File: config.mk
export PLATFORM = asap7
export DESIGN_NAME = axi4_lite_slave_read
export DESIGN_NICKNAME = d
export VERILOG_FILES = /design/src/rtl/axi4_lite_slave_read.sv
export SDC_FILE = /design/constraint.sdc
export NUM_CORES = 1
export LEC_CHECK = 0
export ABC_AREA = 1
export BUFFER_PORTS_ARGS = -buffer_cell BUFx2_ASAP7_75t_R
export CAP_MARGIN = 40
export CORE_MARGIN = 3
export CORE_UTILIZATION = 45
export CORNER = WC
export DETAILED_ROUTE_END_ITERATION = 10
export PLACE_DENSITY = 0.78
export SYNTH_ARGS = -nofsm -noshare
export SYNTH_HDL_FRONTEND = slang
export SYNTH_SLANG_ARGS = --single-unit
export TNS_END_PERCENT = 5
File: constraint.sdc
# times in ps, capacitances in fF
create_clock -name clk_i -period 463 [get_ports clk_i]
set_input_delay 138.9 -clock clk_i [delete_from_list [all_inputs] [get_ports clk_i]]
set_output_delay 138.9 -clock clk_i [all_outputs]
set_load 1 [all_outputs]
File: src/rtl/axi4_lite_slave_read.sv
// AXI4-Lite read responder: one AR at a time, fixed-latency synchronous memory port.
// Define AXI4_LITE_SLAVE_READ_ALIGN_CHECK_EN to answer misaligned in-range reads with SLVERR.
module axi4_lite_slave_read #(
  parameter int unsigned AXI_ADDR_WIDTH = 64,
  parameter int unsigned AXI_DATA_WIDTH = 32,
  parameter logic [63:0] MEM_BASE       = 64'h0,
  parameter int unsigned MEM_SIZE       = 4096,
  parameter int unsigned MEM_LATENCY    = 1,
  localparam int unsigned BYTE_OFF      = $clog2(AXI_DATA_WIDTH / 8),
  localparam int unsigned MEM_AW        = $clog2(MEM_SIZE) - BYTE_OFF
) (
  input  logic                      clk_i,
  input  logic                      arst_i,
  input  logic                      AR_VALID,
  output logic                      AR_READY,
  input  logic [AXI_ADDR_WIDTH-1:0] AR_ADDR,
  input  logic [2:0]                AR_PROT,
  output logic                      R_VALID,
  input  logic                      R_READY,
  output logic [AXI_DATA_WIDTH-1:0] R_DATA,
  output logic [1:0]                R_RESP,
  output logic                      mem_rd_en_o,
  output logic [MEM_AW-1:0]         mem_addr_o,
  input  logic [AXI_DATA_WIDTH-1:0] mem_data_i
);

  localparam int unsigned CntW = $clog2(MEM_LATENCY + 1);
  localparam logic [AXI_ADDR_WIDTH-1:0] BaseA = AXI_ADDR_WIDTH'(MEM_BASE);
  localparam logic [AXI_ADDR_WIDTH-1:0] SizeA = AXI_ADDR_WIDTH'(MEM_SIZE);

  localparam logic [1:0] RespOkay   = 2'b00;
  localparam logic [1:0] RespSlvErr = 2'b10;
  localparam logic [1:0] RespDecErr = 2'b11;

  typedef enum logic [1:0] {StIdle, StMemReq, StMemWait, StResp} state_e;

  state_e                    state_q, state_d;
  logic [CntW-1:0]           cnt_q, cnt_d;
  logic [AXI_DATA_WIDTH-1:0] r_data_q, r_data_d;
  logic [1:0]                r_resp_q, r_resp_d;
  logic [MEM_AW-1:0]         mem_addr_q, mem_addr_d;

  logic [AXI_ADDR_WIDTH-1:0] offset;
  logic                      dec_err;
  logic                      misalign;
  logic                      unused_bits;

  // Offset is only meaningful once AR_ADDR >= base, so no wrap reaches the range check.
  assign offset  = AR_ADDR - BaseA;
  assign dec_err = (AR_ADDR < BaseA) || (offset >= SizeA);

`ifdef AXI4_LITE_SLAVE_READ_ALIGN_CHECK_EN
  assign misalign = |AR_ADDR[BYTE_OFF-1:0];
`else
  assign misalign = 1'b0;
`endif

  assign unused_bits = ^{offset, AR_PROT};

  // State register
  always_ff @(posedge clk_i or posedge arst_i) begin
    if (arst_i) begin
      state_q <= StIdle;
    end else begin
      state_q <= state_d;
    end
  end

  // Next-state logic
  always_comb begin
    state_d = state_q;
    unique case (state_q)
      StIdle: begin
        if (AR_VALID) begin
          state_d = (dec_err || misalign) ? StResp : StMemReq;
        end
      end
      StMemReq:  state_d = StMemWait;
      StMemWait: begin
        if (cnt_q == CntW'(1)) begin
          state_d = StResp;
        end
      end
      StResp: begin
        if (R_READY) begin
          state_d = StIdle;
        end
      end
    endcase
  end

  // Output decode, registered state only
  always_comb begin
    AR_READY    = 1'b0;
    R_VALID     = 1'b0;
    mem_rd_en_o = 1'b0;
    unique case (state_q)
      StIdle:    AR_READY    = 1'b1;
      StMemReq:  mem_rd_en_o = 1'b1;
      StMemWait: ;
      StResp:    R_VALID     = 1'b1;
    endcase
  end

  // Datapath next-state
  always_comb begin
    cnt_d      = cnt_q;
    r_data_d   = r_data_q;
    r_resp_d   = r_resp_q;
    mem_addr_d = mem_addr_q;
    unique case (state_q)
      StIdle: begin
        if (AR_VALID) begin
          if (dec_err) begin
            r_resp_d = RespDecErr;
            r_data_d = '0;
          end else if (misalign) begin
            r_resp_d = RespSlvErr;
            r_data_d = '0;
          end else begin
            r_resp_d   = RespOkay;
            mem_addr_d = offset[BYTE_OFF +: MEM_AW];
          end
        end
      end
      StMemReq:  cnt_d = CntW'(MEM_LATENCY);
      StMemWait: begin
        if (cnt_q == CntW'(1)) begin
          r_data_d = mem_data_i;
        end else begin
          cnt_d = cnt_q - CntW'(1);
        end
      end
      StResp: ;
    endcase
  end

  always_ff @(posedge clk_i or posedge arst_i) begin
    if (arst_i) begin
      cnt_q      <= '0;
      r_data_q   <= '0;
      r_resp_q   <= RespOkay;
      mem_addr_q <= '0;
    end else begin
      cnt_q      <= cnt_d;
      r_data_q   <= r_data_d;
      r_resp_q   <= r_resp_d;
      mem_addr_q <= mem_addr_d;
    end
  end

  assign R_DATA     = r_data_q;
  assign R_RESP     = r_resp_q;
  assign mem_addr_o = mem_addr_q;

endmodule

# Word-level counts from Yosys, hierarchy flattened
# Cells that the tools add are included.
# classes
add_sub_neg	1
magnitude_cmp	1
n_eq_ne	7
n_mux	15
bitwise	1
n_reduce_logical	7
# op_table
op	n
two-way mux 32 bit	3
greater-or-equal comparator 64 x 13 -> 1 bit, second input constant	1
case mux 32 bit (2 select lines)	1
two-way mux 2 bit	5
inequality test 2 bit, second input constant	4
case mux 2 bit (4 select lines)	1
AND reduction 3 bit	2
== test 2 bit, second input constant	2
two-way mux 1 bit	4
AND reduction 4 bit	1
nonzero test 2 bit	2
== test 2 x 1 -> 1 bit, second input constant	1
logical NOT 2 bit	1
case mux 1 bit (2 select lines)	1
AND reduction 2 bit	1
NOT 1 bit	1
subtractor 1 bit, second input constant	1
# totals
reg_bits	47
in_bits	103
wordCells	37

# Longest topological paths before layout
# Gate-level depths: netlist of run 1.
# logic_depth
ltp_word	4
mapped_depth	10
ltp_nobuf	9

# Worst setup path after synthesis of run 1
# No wires, ideal clock.
# synth_path
path_type	in2reg
start	in AR_ADDR[18]
end	reg r_data_q[0], in the netlist R_DATA[0]
setup_time_ps	36.1
arrival_time_ps	423.0
setup_slack_ps	3.9
stages	10
path_buffers	1
path_cell_list	NOR2x1 -> NAND2x1 -> NOR2x1 -> NAND2x1 -> NOR2x1 -> NAND2x1 -> OAI21x1 -> BUFx12f -> NAND2x2 -> NAND2x2
# synth_via
elab_chain_len	3
# synth_lines
item	line	text
start: declaration	16	input logic [AXI_ADDR_WIDTH-1:0] AR_ADDR,
greater-or-equal comparator 64 x 13 -> 1 bit	50	assign dec_err = (AR_ADDR < BaseA) || (offset >= SizeA);
inequality test 2 bit (no source line)	-	
AND reduction 4 bit (no source line)	-	
end signal: assignment	146	r_data_q <= r_data_d;
end: declaration	39	logic [AXI_DATA_WIDTH-1:0] r_data_q, r_data_d;
# Every way passes these cells.
# A chain may end at the register's enable or synchronous reset.

# Final worst setup path of run 1
# layout_path
start	reg state_q[0]
end	out AR_READY
# layout_via
elab_chain_len	2
# layout_lines
item	line	text
start: declaration	37	state_e state_q, state_d;
start signal: assignment	63	state_q <= StIdle;
start signal: assignment	65	state_q <= state_d;
logical NOT 2 bit	97	unique case (state_q)
two-way mux 1 bit	97	
end: declaration	15	output logic AR_READY,
# Every way passes these cells.

==> summary.txt, run 1 <==
Placed design
  – Detailed placement HPWL: 1070 um
  – Dpl cells: 593
  – Post-Place Worst Slack: -19.7 ps
  – Routability congestion estimate: 0.518
  – Port bufs: 144

Setup path
  – FF-to-FF End: R_DATA[13]$_DFFE_PP0P_
  – Critical Path Sink Type: primary output
  – Worst path slowest cell: DFFASRHQNx1
  – Worst r2r path cells: 8
  – Worst-path maximum fanout: 4
  – Crit Reg-Reg Startpoint: state_q[0]$_DFFE_PP0P_
  – Setup crit start kind: flip-flop
  – Reg2reg setup slack: 20 ps
  – Bufs and invs on worst path: 2
  – Critical path class: flip-flop to primary output
  – WP data arrival: 311 ps
  – Crit-path max cell delay: 124 ps
  – CP delay by family, top: flip-flops
  – Worst EP required: 324 ps
  – Crit-path cells: BUFx3 -> AND2x4 -> BUFx6f

Routing
  – First-pass detailed-route iteration total: 4
  – Total routed wirelength: 1250 um
  – Via count: 3390
  – Iter 0 DRT Violations: 72
  – DRC Markers: 0
  – WL/cell: 2.04 um
  – Post-route ant nets: 0
  – Drt via density: 5.54

Power
  – Design Power: 548 uW
  – Pwr/cell area: 8650 nW/um^2
  – Sw power: 243 uW
  – Pint: 304 uW
  – LEAKAGE: 0.646 uW
  – Worst VDD drop: 3.75 mV
  – Clk pwr share: 0.096
  – Sw Ratio: 0.444
  – Share of power burned in registers: 0.265
  – Logic pwr share: 0.639

Floorplanning
  – Core area: 102 sq um
  – Initial Utilization: 0.463
  – Die height: 16.2 um
  – IO Pins: 150
  – Die W: 16.2 um
  – Rows: 37
  – Die Footprint: 264 sq um

Layout
  – Final design utilization: 0.622
  – Fillers: 553
  – Share of layout cells above drive strength 1: 0.459
  – Multi-input gate area: 25.4 sq um
  – Final nets: 640
  – Seq. cell area: 17.4 sq um
  – N_diodes: 0
  – Area grow syn2layout: 34.2%
  – Non-filler cells, final: 612

STA
  – Clock period minus worst slack: 450 ps
  – Final setup vio count: 0
  – Fin crit share: 0.972
  – Fmax: 2220 MHz
  – WHS: 72.0 ps
  – RSZ-0062 raised after global routing: yes
  – Final Hold Viols: 0
  – Clock skew after layout: 8.80 ps
  – Relative slew slack: 0.541
  – Final WS setup: 13.2 ps
  – Final Slew Violations: 0
  – Worst Max-Slew Pin Slew: 147 ps

Logic synthesis
  – Post-Synthesis Cell Area: 47.3 sq um
  – Top cells by area, synth: DFFASRHQNx1, NAND2x2, NAND3x1
  – Share of the synthesized area in the top cell type: 0.369
  – Netlist cell types: 21
  – Mean Syn Cell Area: 0.141 sq um
  – Largest family of logic cells by synthesized area: simple AND/OR/NAND/NOR gates
  – Seq cells post-synth: 46
  – Simple-gate share of the synthesized area: 0.496
  – Seq/Total Area, Yosys: 0.369
  – Mapped Cells: 334
  – Yosys Warn Count: 1
  – XOR/XNOR share of the synthesized area: 0
  – Compound-Gate Fraction of Synth Area: 0.0413
  – Yosys top cell by area: DFFASRHQNx1
  – Fraction of the mapped netlist area in adder cells: 0

Clocking
  – CTS tree: done
  – Reg clk slew, reported paths: 65 ps
  – CTS Hold Bufs: 0
  – Htree depth: 2
  – Worst skew pair latency: 86 ps
  – Sink Count: 46
  – Max Root-Sink Buffers: 2
  – Root Driver: BUFx2
  – Total CTS buffers: 5

Status
  – Status: completed

Global route
  – Largest net degree at the start of global routing: 28
  – Aggregate global routing overflow: 0
  – Vias in the first global route: 3369
  – Global-route wire length before repair: 1860 um
  – Total track usage: 0.0569

Job
  – Maxcap violations: 0

Worst hold path
  – Hold path endpoint: mem_addr_o[2]$_DFFE_PP0P_
  – HP Start: AR_ADDR[4]
  – Min-delay worst type: primary input to flip-flop
  – WHS Path Cells: 3
[sequential cells by signal, indices dropped and copies added, names as in the netlist]
register / cells
state_q: 2
mem_addr_o: 10
R_RESP: 1
R_DATA: 32
cnt_q: 1
[cells in the mapped netlist]
master       number
DFFASRHQNx1      46
TIEHIx1           1
BUFx6f            1
NAND3x1          34
INVx1            51
BUFx2            15
AO21x1            2
AO22x2            1
OR3x1             1
AOI21x1           1
NOR2x2            1
BUFx12f           3
AND3x1           33
NAND2x1          29
AND2x2            2
INVx2             1
NAND2x2          60
AND2x4            1
NOR2x1           37
BUFx3             1
OAI21x1          13
[cell usage in the layout (no fill, tap or decap), drive strengths merged, types with 2 or more instances in the layout]
cell type	n
AND3	33
AO21	2
NOR2	38
NAND3	34
OAI21	13
DFFASRHQN	46
TIEHI	46
BUF	179
AND2	3
INV	52
NAND2	89
[tightest hold or removal path: stages]
cell and delay, ps:
BUFx2 24, NAND2x1 18, OAI21x1 12
[through the flow]
step / cell area [sq um] / setup TNS (ps)
floorplan: 49.2 / 0
global placement: 61.5 / -442
detailed placement: 61.5 / -595
CTS: 62.7 / 0
global route: 63.4 / -1.64
finish: 63.4 / 0
[layer usage]
metal	routed length, um	track usage
M6	0	0
M5	109	0.0316
M7	0	0
M3	506	0.0982
M2	350	0.0896
M4	282	0.0657
[final cells by class]
| class | count | share of cell area |
|---|---|---|
| tie | 46 | 0.0317 |
| sequential | 46 | 0.275 |
| clock buffer | 8 | 0.0129 |
| tap | 74 | 0.0340 |
| inverter | 52 | 0.0368 |
| multi-input combinational | 215 | 0.400 |
| timing repair buffer | 171 | 0.209 |
[power by group through the flow]
stage	registers [uW]	clock network, uW	logic [uW]
6_report	145	52.5	351
5_1_grt	147	56.1	371
4_1_cts	146	53.0	346
3_5_place_dp	150	0	337
3_3_place_gp	149	0	332
2_1_floorplan	146	0	273
[logic make-up (layout without fill, tap and decap cells)]
group	Yosys count	count (layout)
DFF	46	46
other	1	46
AOI/OAI and AO/OA	17	17
and+or+nand+nor	198	198
buffers and inverters	72	231
[how the worst max path moves through the flow]
stage | startpoint | endpoint | slack [ps] | cells after the start
finish | state_q[0]$_DFFE_PP0P_ | AR_READY | 13 | 3
global route | state_q[0]$_DFFE_PP0P_ | AR_READY | -2 | 3
CTS | state_q[0]$_DFFE_PP0P_ | R_VALID | 0.2 | 3
detailed placement | AR_ADDR[22] | R_DATA[25]$_DFFE_PP0P_ | -20 | 11
global placement | AR_ADDR[18] | R_DATA[25]$_DFFE_PP0P_ | -16 | 11
floorplan | AR_ADDR[18] | R_DATA[0]$_DFFE_PP0P_ | 4 | 10
[timing repair]
| action | CTS | global route |
|---|---|---|
| setup endpoints to repair | 2 | 30 |
| gates resized for setup | 6 | 12 |
| pin swaps | 0 | 1 |
| cloned | 1 | 0 |
| setup buffers | 4 | 6 |
Note: power is estimated with default switching activity, not from simulation.
==> run 2, diff against run 1 <==
--- a/config.mk
+++ b/config.mk
@@ -7,12 +7,11 @@
 export LEC_CHECK = 0
 export ABC_AREA = 1
 export BUFFER_PORTS_ARGS = -buffer_cell BUFx2_ASAP7_75t_R
-export CAP_MARGIN = 40
 export CORE_MARGIN = 3
-export CORE_UTILIZATION = 45
+export CORE_UTILIZATION = 30
 export CORNER = WC
 export DETAILED_ROUTE_END_ITERATION = 10
-export PLACE_DENSITY = 0.78
+export SLEW_MARGIN = 10
 export SYNTH_ARGS = -nofsm -noshare
 export SYNTH_HDL_FRONTEND = slang
 export SYNTH_SLANG_ARGS = --single-unit
==> run 2 against run 1 <==
Net effect:
- die area rose by 30%
- utilization fell by 20 points
- hold slack improved by 9.4 ps
- wire length rose by 3.8%
- largest cell class unchanged
- critical endpoint is now R_VALID
- sequential share of layout area fell by 0.16 points
- sequential cell count did not move
- sequential power barely moved
- clock-buffer cell count fell by 1
- register-to-register slack improved by 3 ps
==> summary.txt, run 2 (synthesized netlist as in run 1, its figures left out) <==
Layout
  – Seq. cell area: 17.4 sq um (unchanged)
  – Fillers: 781 (+41%)
  – Largest register FFs: 32 (unchanged)
  – Area grow syn2layout: 35.0%
  – N_diodes: 0 (unchanged)
  – Share of layout cells above drive strength 1: 0.460 (+0.000855)
  – Multi-input gate area: 25.4 sq um (+0.23%)
  – Final nets: 640 (unchanged)
  – Most frequent cells in the layout: BUFx2, NAND2x2, INVx1
  – Cell area after layout: 63.8 sq um (+0.60%)
  – Non-filler cells, final: 627 (+2.5%)
  – Most common cell after layout, fill and taps aside: BUFx2

Power
  – Pwr/cell area: 8550 nW/um^2 (-1.1%)
  – Pint: 302 uW (-0.84%)
  – Worst VDD drop: 1.83 mV (-51%)
  – Share of power burned in registers: 0.265 (about the same)
  – Logic pwr share: 0.649 (+0.010)
  – Clk pwr share: 0.086 (-0.010)
  – Sw power: 243 uW (-0.17%)
  – Sw Ratio: 0.445 (+0.00166)
  – LEAKAGE: 0.644 uW (-0.38%)

Worst hold path
  – WHS Path Cells: 1 (-2)
  – Hold path endpoint: mem_addr_o[6]$_DFFE_PP0P_
  – HP Start: mem_addr_o[6]$_DFFE_PP0P_
  – Min-delay worst type: flip-flop to flip-flop

STA
  – Clock skew after layout: 5.28 ps (-3.52 ps)
  – WHS: 81.4 ps (+9.39 ps)
  – Final Slew Violations: 0 (unchanged)
  – Final WS setup: 12.3 ps (-0.899 ps)
  – Final setup vio count: 0 (unchanged)
  – RSZ-0062 raised after global routing: yes
  – Fin crit share: 0.973 (+0.00194)
  – Fmax: 2220 MHz (-0.20%)
  – TNS Setup: 0 ps (unchanged)
  – Worst Max-Slew Pin Slew: 174 ps (+27.3 ps)
  – Clock period minus worst slack: 451 ps (+0.899 ps)
  – Final Hold Viols: 0 (unchanged)
  – Relative slew slack: 0.456 (-0.0853)

Floorplanning
  – Core area: 152 sq um (+49%)
  – Initial Utilization: 0.312 (-0.152)
  – Die height: 18.6 um (+14%)
  – Die Footprint: 344 sq um (+30%)
  – Die W: 18.6 um (+14%)
  – IO Pins: 150 (unchanged)
  – Rows: 45 (+22%)

Global route
  – Global-route wire length before repair: 1940 um (+4.1%)
  – Aggregate global routing overflow: 0 (unchanged)
  – Vias in the first global route: 3468 (+2.9%)
  – Largest net degree at the start of global routing: 25 (-11%)
  – Total track usage: 0.0457 (-0.0112)

Setup path
  – Reg2reg setup slack: 23 ps (+3 ps)
  – Critical Path Sink Type: primary output
  – Worst path slowest cell: DFFASRHQNx1
  – WP data arrival: 312 ps (about the same)
  – CP dominant cell by count: BUFx2
  – Worst EP required: 324 ps (about the same)
  – Crit Reg-Reg Startpoint: state_q[1]$_DFFE_PP0P_
  – Critical path class: flip-flop to primary output
  – Worst-path maximum fanout: 4 (unchanged)
  – Crit-path cells: BUFx2 -> NOR2x2 -> BUFx2
  – Worst r2r path cells: 7 (-1)
  – FF-to-FF End: R_DATA[10]$_DFFE_PP0P_
  – CP delay by family, top: flip-flops
  – Crit-path max cell delay: 114 ps (-10 ps)
  – Bufs and invs on worst path: 2 (unchanged)
  – Setup crit start kind: flip-flop

Routing
  – First-pass detailed-route iteration total: 4 (unchanged)
  – DRC Markers: 0 (unchanged)
  – Total routed wirelength: 1300 um (+3.8%)
  – Iter 0 DRT Violations: 86 (+19%)
  – Via count: 3402 (+0.35%)
  – Drt via density: 5.43 (-2.0%)
  – WL/cell: 2.07 um (+1.4%)
  – Post-route ant nets: 0 (unchanged)

Clocking
  – Total CTS buffers: 5 (unchanged)
  – Root Driver: BUFx4
  – Reg clk slew, reported paths: 38 ps (-27 ps)
  – Max Root-Sink Buffers: 2 (unchanged)
  – CTS tree: done
  – Htree depth: 2 (unchanged)
  – Worst skew pair latency: 82 ps (-3 ps)
  – Sink Count: 46 (unchanged)
  – CTS Hold Bufs: 0 (unchanged)

Status
  – Status: completed

Placed design
  – Port bufs: 144 (unchanged)
  – Routability congestion estimate: 0.522 (+0.81%)
  – Detailed placement HPWL: 1110 um (+3.7%)
  – Dpl cells: 617 (+4.0%)
  – DP Area: 62.8 sq um (+2.2%)
  – Post-Place Worst Slack: -21.5 ps (-1.84 ps)

Job
  – Maxcap violations: 0 (unchanged)
## run 2: cell types whose count changed in the layout (fill, tap and decap cells not counted), sizes merged
cell  previous run  this run
BUF            179       178
## run 2: per-stage QoR
stage	total power, uW	utilization
6_report	545	0.421
2_1_floorplan	419	-
5_1_grt	574	0.421
4_1_cts	557	0.421
3_3_place_gp	501	0.414
3_5_place_dp	504	0.414
## run 2: cell type report
| type | count | share of cell area |
|---|---|---|
| inverter | 52 | 0.0363 |
| tap | 90 | 0.0411 |
| multi-input combinational | 215 | 0.399 |
| tie | 46 | 0.0315 |
| sequential | 46 | 0.273 |
| timing repair buffer | 171 | 0.209 |
| clock buffer | 7 | 0.0103 |
## run 2: metal layers
layer  global-route usage  routed length (um)
M3                 0.0720                 484
M4                 0.0490                 275
M7                      0                   0
M6                      0                   0
M2                 0.0788                 401
M5                 0.0307                 135
## run 2: how the worst max path moves through the flow
| stage | start | to | slack (ps) | depth (start not counted) |
|---|---|---|---|---|
| global placement | AR_ADDR[18] | R_DATA[12]$_DFFE_PP0P_ | -18 | 11 |
| detailed placement | AR_ADDR[47] | R_DATA[7]$_DFFE_PP0P_ | -22 | 11 |
| global route | state_q[1]$_DFFE_PP0P_ | mem_rd_en_o | -7 | 3 |
| CTS | state_q[1]$_DFFE_PP0P_ | mem_rd_en_o | 3 | 3 |
| finish | state_q[1]$_DFFE_PP0P_ | R_VALID | 12 | 3 |
| floorplan | AR_ADDR[18] | R_DATA[0]$_DFFE_PP0P_ | 4 | 10 |
## run 2: power by group through the flow
stage	clock [uW]	sequential (uW)	combinational, uW
after detailed placement	0	150	355
final	46.8	145	354
after global placement	0	149	352
after global routing	51.4	146	377
after CTS	49.5	145	362
after floorplan	0	146	273
## run 2: repair_timing
item | CTS | global route
setup endpoints to repair | 2 | 14
setup buffers | 3 | 0
resized for setup | 2 | 1
endpoints found under the hold margin | 0 | 0
==> run 3, diff against run 2 <==
--- a/config.mk
+++ b/config.mk
@@ -11,6 +11,7 @@
 export CORE_UTILIZATION = 30
 export CORNER = WC
 export DETAILED_ROUTE_END_ITERATION = 10
+export RECOVER_POWER = 25
 export SLEW_MARGIN = 10
 export SYNTH_ARGS = -nofsm -noshare
 export SYNTH_HDL_FRONTEND = slang
==> run 3 against run 2 <==
Net effect:
- the run now ends with max-slew violations unresolved
- fmax about the same
- design area down 0.14%
- wire length unchanged
- first-iteration DRC count down 4.7%
- critical path depth unchanged
- sequential share of layout area about the same
- die area unchanged
- register-to-register slack about the same
- clock-buffer cell count unchanged
- via count up 0.32%
- clock power about the same
- non-clock buffer count unchanged
- critical path type unchanged
- highest routed layer unchanged
==> summary.txt, run 3 (synthesized netlist as in run 1, its figures left out) <==
Floorplanning
  – Rows: 45 (unchanged)
  – Die Footprint: 344 sq um (unchanged)
  – Core area: 152 sq um (unchanged)
  – Die W: 18.6 um (unchanged)
  – Die height: 18.6 um (unchanged)
  – IO Pins: 150 (unchanged)
  – Initial Utilization: 0.312 (unchanged)

STA
  – Final Slew Violations: 25 (+25)
  – Final Hold Viols: 0 (unchanged)
  – Fin crit share: 0.974 (about the same)
  – Worst Max-Slew Pin Slew: 332 ps (+158 ps)
  – Relative slew slack: -0.0368 (-0.493)
  – Fmax: 2220 MHz (about the same)
  – Clock period minus worst slack: 451 ps (+0.297 ps)
  – RSZ-0062 raised after global routing: yes
  – Final setup vio count: 0 (unchanged)
  – Clock skew after layout: 5.27 ps (-0.0142 ps)

Clocking
  – Max Root-Sink Buffers: 2 (unchanged)
  – CTS tree: done
  – Reg clk slew, reported paths: 38 ps (about the same)
  – Root Driver: BUFx4
  – Htree depth: 2 (unchanged)
  – CTS Hold Bufs: 0 (unchanged)
  – Total CTS buffers: 5 (unchanged)
  – Sink Count: 46 (unchanged)
  – Worst skew pair latency: 82 ps (about the same)

Status
  – Failing checks: max-slew violations
  – Status: finished with violations

Setup path
  – Worst EP required: 324 ps (about the same)
  – WP data arrival: 312 ps (about the same)
  – Critical path class: flip-flop to primary output
  – Critical Path Sink Type: primary output
  – Worst-path maximum fanout: 4 (unchanged)
  – Setup crit start kind: flip-flop

Layout
  – Fillers: 784 (+0.38%)
  – Largest register FFs: 32 (unchanged)
  – N_diodes: 0 (unchanged)
  – Non-filler cells, final: 627 (unchanged)
  – Final nets: 640 (unchanged)
  – Most common cell after layout, fill and taps aside: BUFx2
  – Share of layout cells above drive strength 1: 0.458 (-0.00186)
  – Area grow syn2layout: 34.8%
  – Final design utilization: 0.420 (-0.000577)
  – Most frequent cells in the layout: BUFx2, NAND2x2, INVx1

Global route
  – Largest net degree at the start of global routing: 25 (unchanged)
  – Aggregate global routing overflow: 0 (unchanged)
  – Vias in the first global route: 3468 (unchanged)
  – Global-route wire length before repair: 1940 um (unchanged)
  – Total track usage: 0.0457 (unchanged)

Placed design
  – Routability congestion estimate: 0.522 (unchanged)
  – Dpl cells: 617 (unchanged)
  – Detailed placement HPWL: 1110 um (unchanged)
  – Port bufs: 144 (unchanged)

Routing
  – First-pass detailed-route iteration total: 4 (unchanged)
  – DRC Markers: 0 (unchanged)
  – Post-route ant nets: 0 (unchanged)
  – WL/cell: 2.07 um (unchanged)
  – Via count: 3413 (+0.32%)
  – Drt via density: 5.44 (+0.32%)
  – Total routed wirelength: 1300 um (unchanged)
  – Iter 0 DRT Violations: 82 (-4.7%)

Job
  – Maxcap violations: 0 (unchanged)

Power
  – Pwr/cell area: 8560 nW/um^2 (+0.10%)
  – Worst VDD drop: 1.83 mV (about the same)
  – LEAKAGE: 0.642 uW (-0.35%)

Worst hold path
  – Min-delay worst type: flip-flop to flip-flop
==> run 3: layer usage <==
metal | routed length [um] | vias up | GRT usage
M1 | - | 1373 | -
M6 | 0 | 0 | 0
M2 | 404 | 1761 | 0.0788
M4 | 275 | 71 | 0.0490
M7 | 0 | - | 0
M5 | 135 | 0 | 0.0307
M3 | 481 | 208 | 0.0720
==> run 3: layout make-up <==
| type | instances | area, sq um | area share |
|---|---|---|---|
| clock buffers | 7 | 0.656 | 0.0103 |
| inverters | 52 | 2.30 | 0.0362 |
| multi-input cells | 215 | 25.4 | 0.399 |
| flip-flops and latches | 46 | 17.4 | 0.274 |
| well taps | 90 | 2.62 | 0.0412 |
| tie cells | 46 | 2.01 | 0.0316 |
| repair buffers | 171 | 13.2 | 0.208 |
==> run 3: final timing paths <==
check                           depth (start not counted)  slack [ps]                      start                        end
worst max-delay path                                    3          12     state_q[1]$_DFFE_PP0P_                    R_VALID
worst min-delay path                                    1          81  mem_addr_o[6]$_DFFE_PP0P_  mem_addr_o[6]$_DFFE_PP0P_
worst max register to register                          7          23     state_q[1]$_DFFE_PP0P_     R_DATA[10]$_DFFE_PP0P_
worst min register to register                          1          81  mem_addr_o[6]$_DFFE_PP0P_  mem_addr_o[6]$_DFFE_PP0P_
max in group asynchronous                               3         108                     arst_i      R_DATA[9]$_DFFE_PP0P_
min in group asynchronous                               2         140                     arst_i     R_DATA[25]$_DFFE_PP0P_
==> run 3: worst max-delay path, stage by stage, from the launching register on <==
cell	delay [ps]
DFFASRHQNx1	114
BUFx2	53
NOR2x2	26
BUFx2	36
==> run 3: what timing repair did <==
| item | CTS | global route |
|---|---|---|
| setup endpoints to repair | 2 | 14 |
| setup buffers | 3 | 0 |
| gates resized for setup | 2 | 1 |
==> run 3: where the power goes <==
group | total, uW | switching (uW) | internal [uW]
combinational | 354 | 204 | 149
sequential | 145 | 10.3 | 134
clock | 46.8 | 28.2 | 18.6
==> run 3: stage by stage <==
stage | total power [uW] | hold WS, ps | TNS (ps) | setup slack (ps) | area [sq um]
6_report | 545 | 81.4 | 0 | 12.0 | 63.7
5_1_grt | 574 | 77.2 | -9.64 | -7.29 | 63.7
4_1_cts | 557 | 79.3 | 0 | 3.48 | 63.8
3_5_place_dp | 504 | 83.3 | -596 | -21.5 | 62.8
3_3_place_gp | 501 | 81.9 | -500 | -18.3 | 62.8
2_1_floorplan | 419 | 79.3 | 0 | 3.92 | 49.2
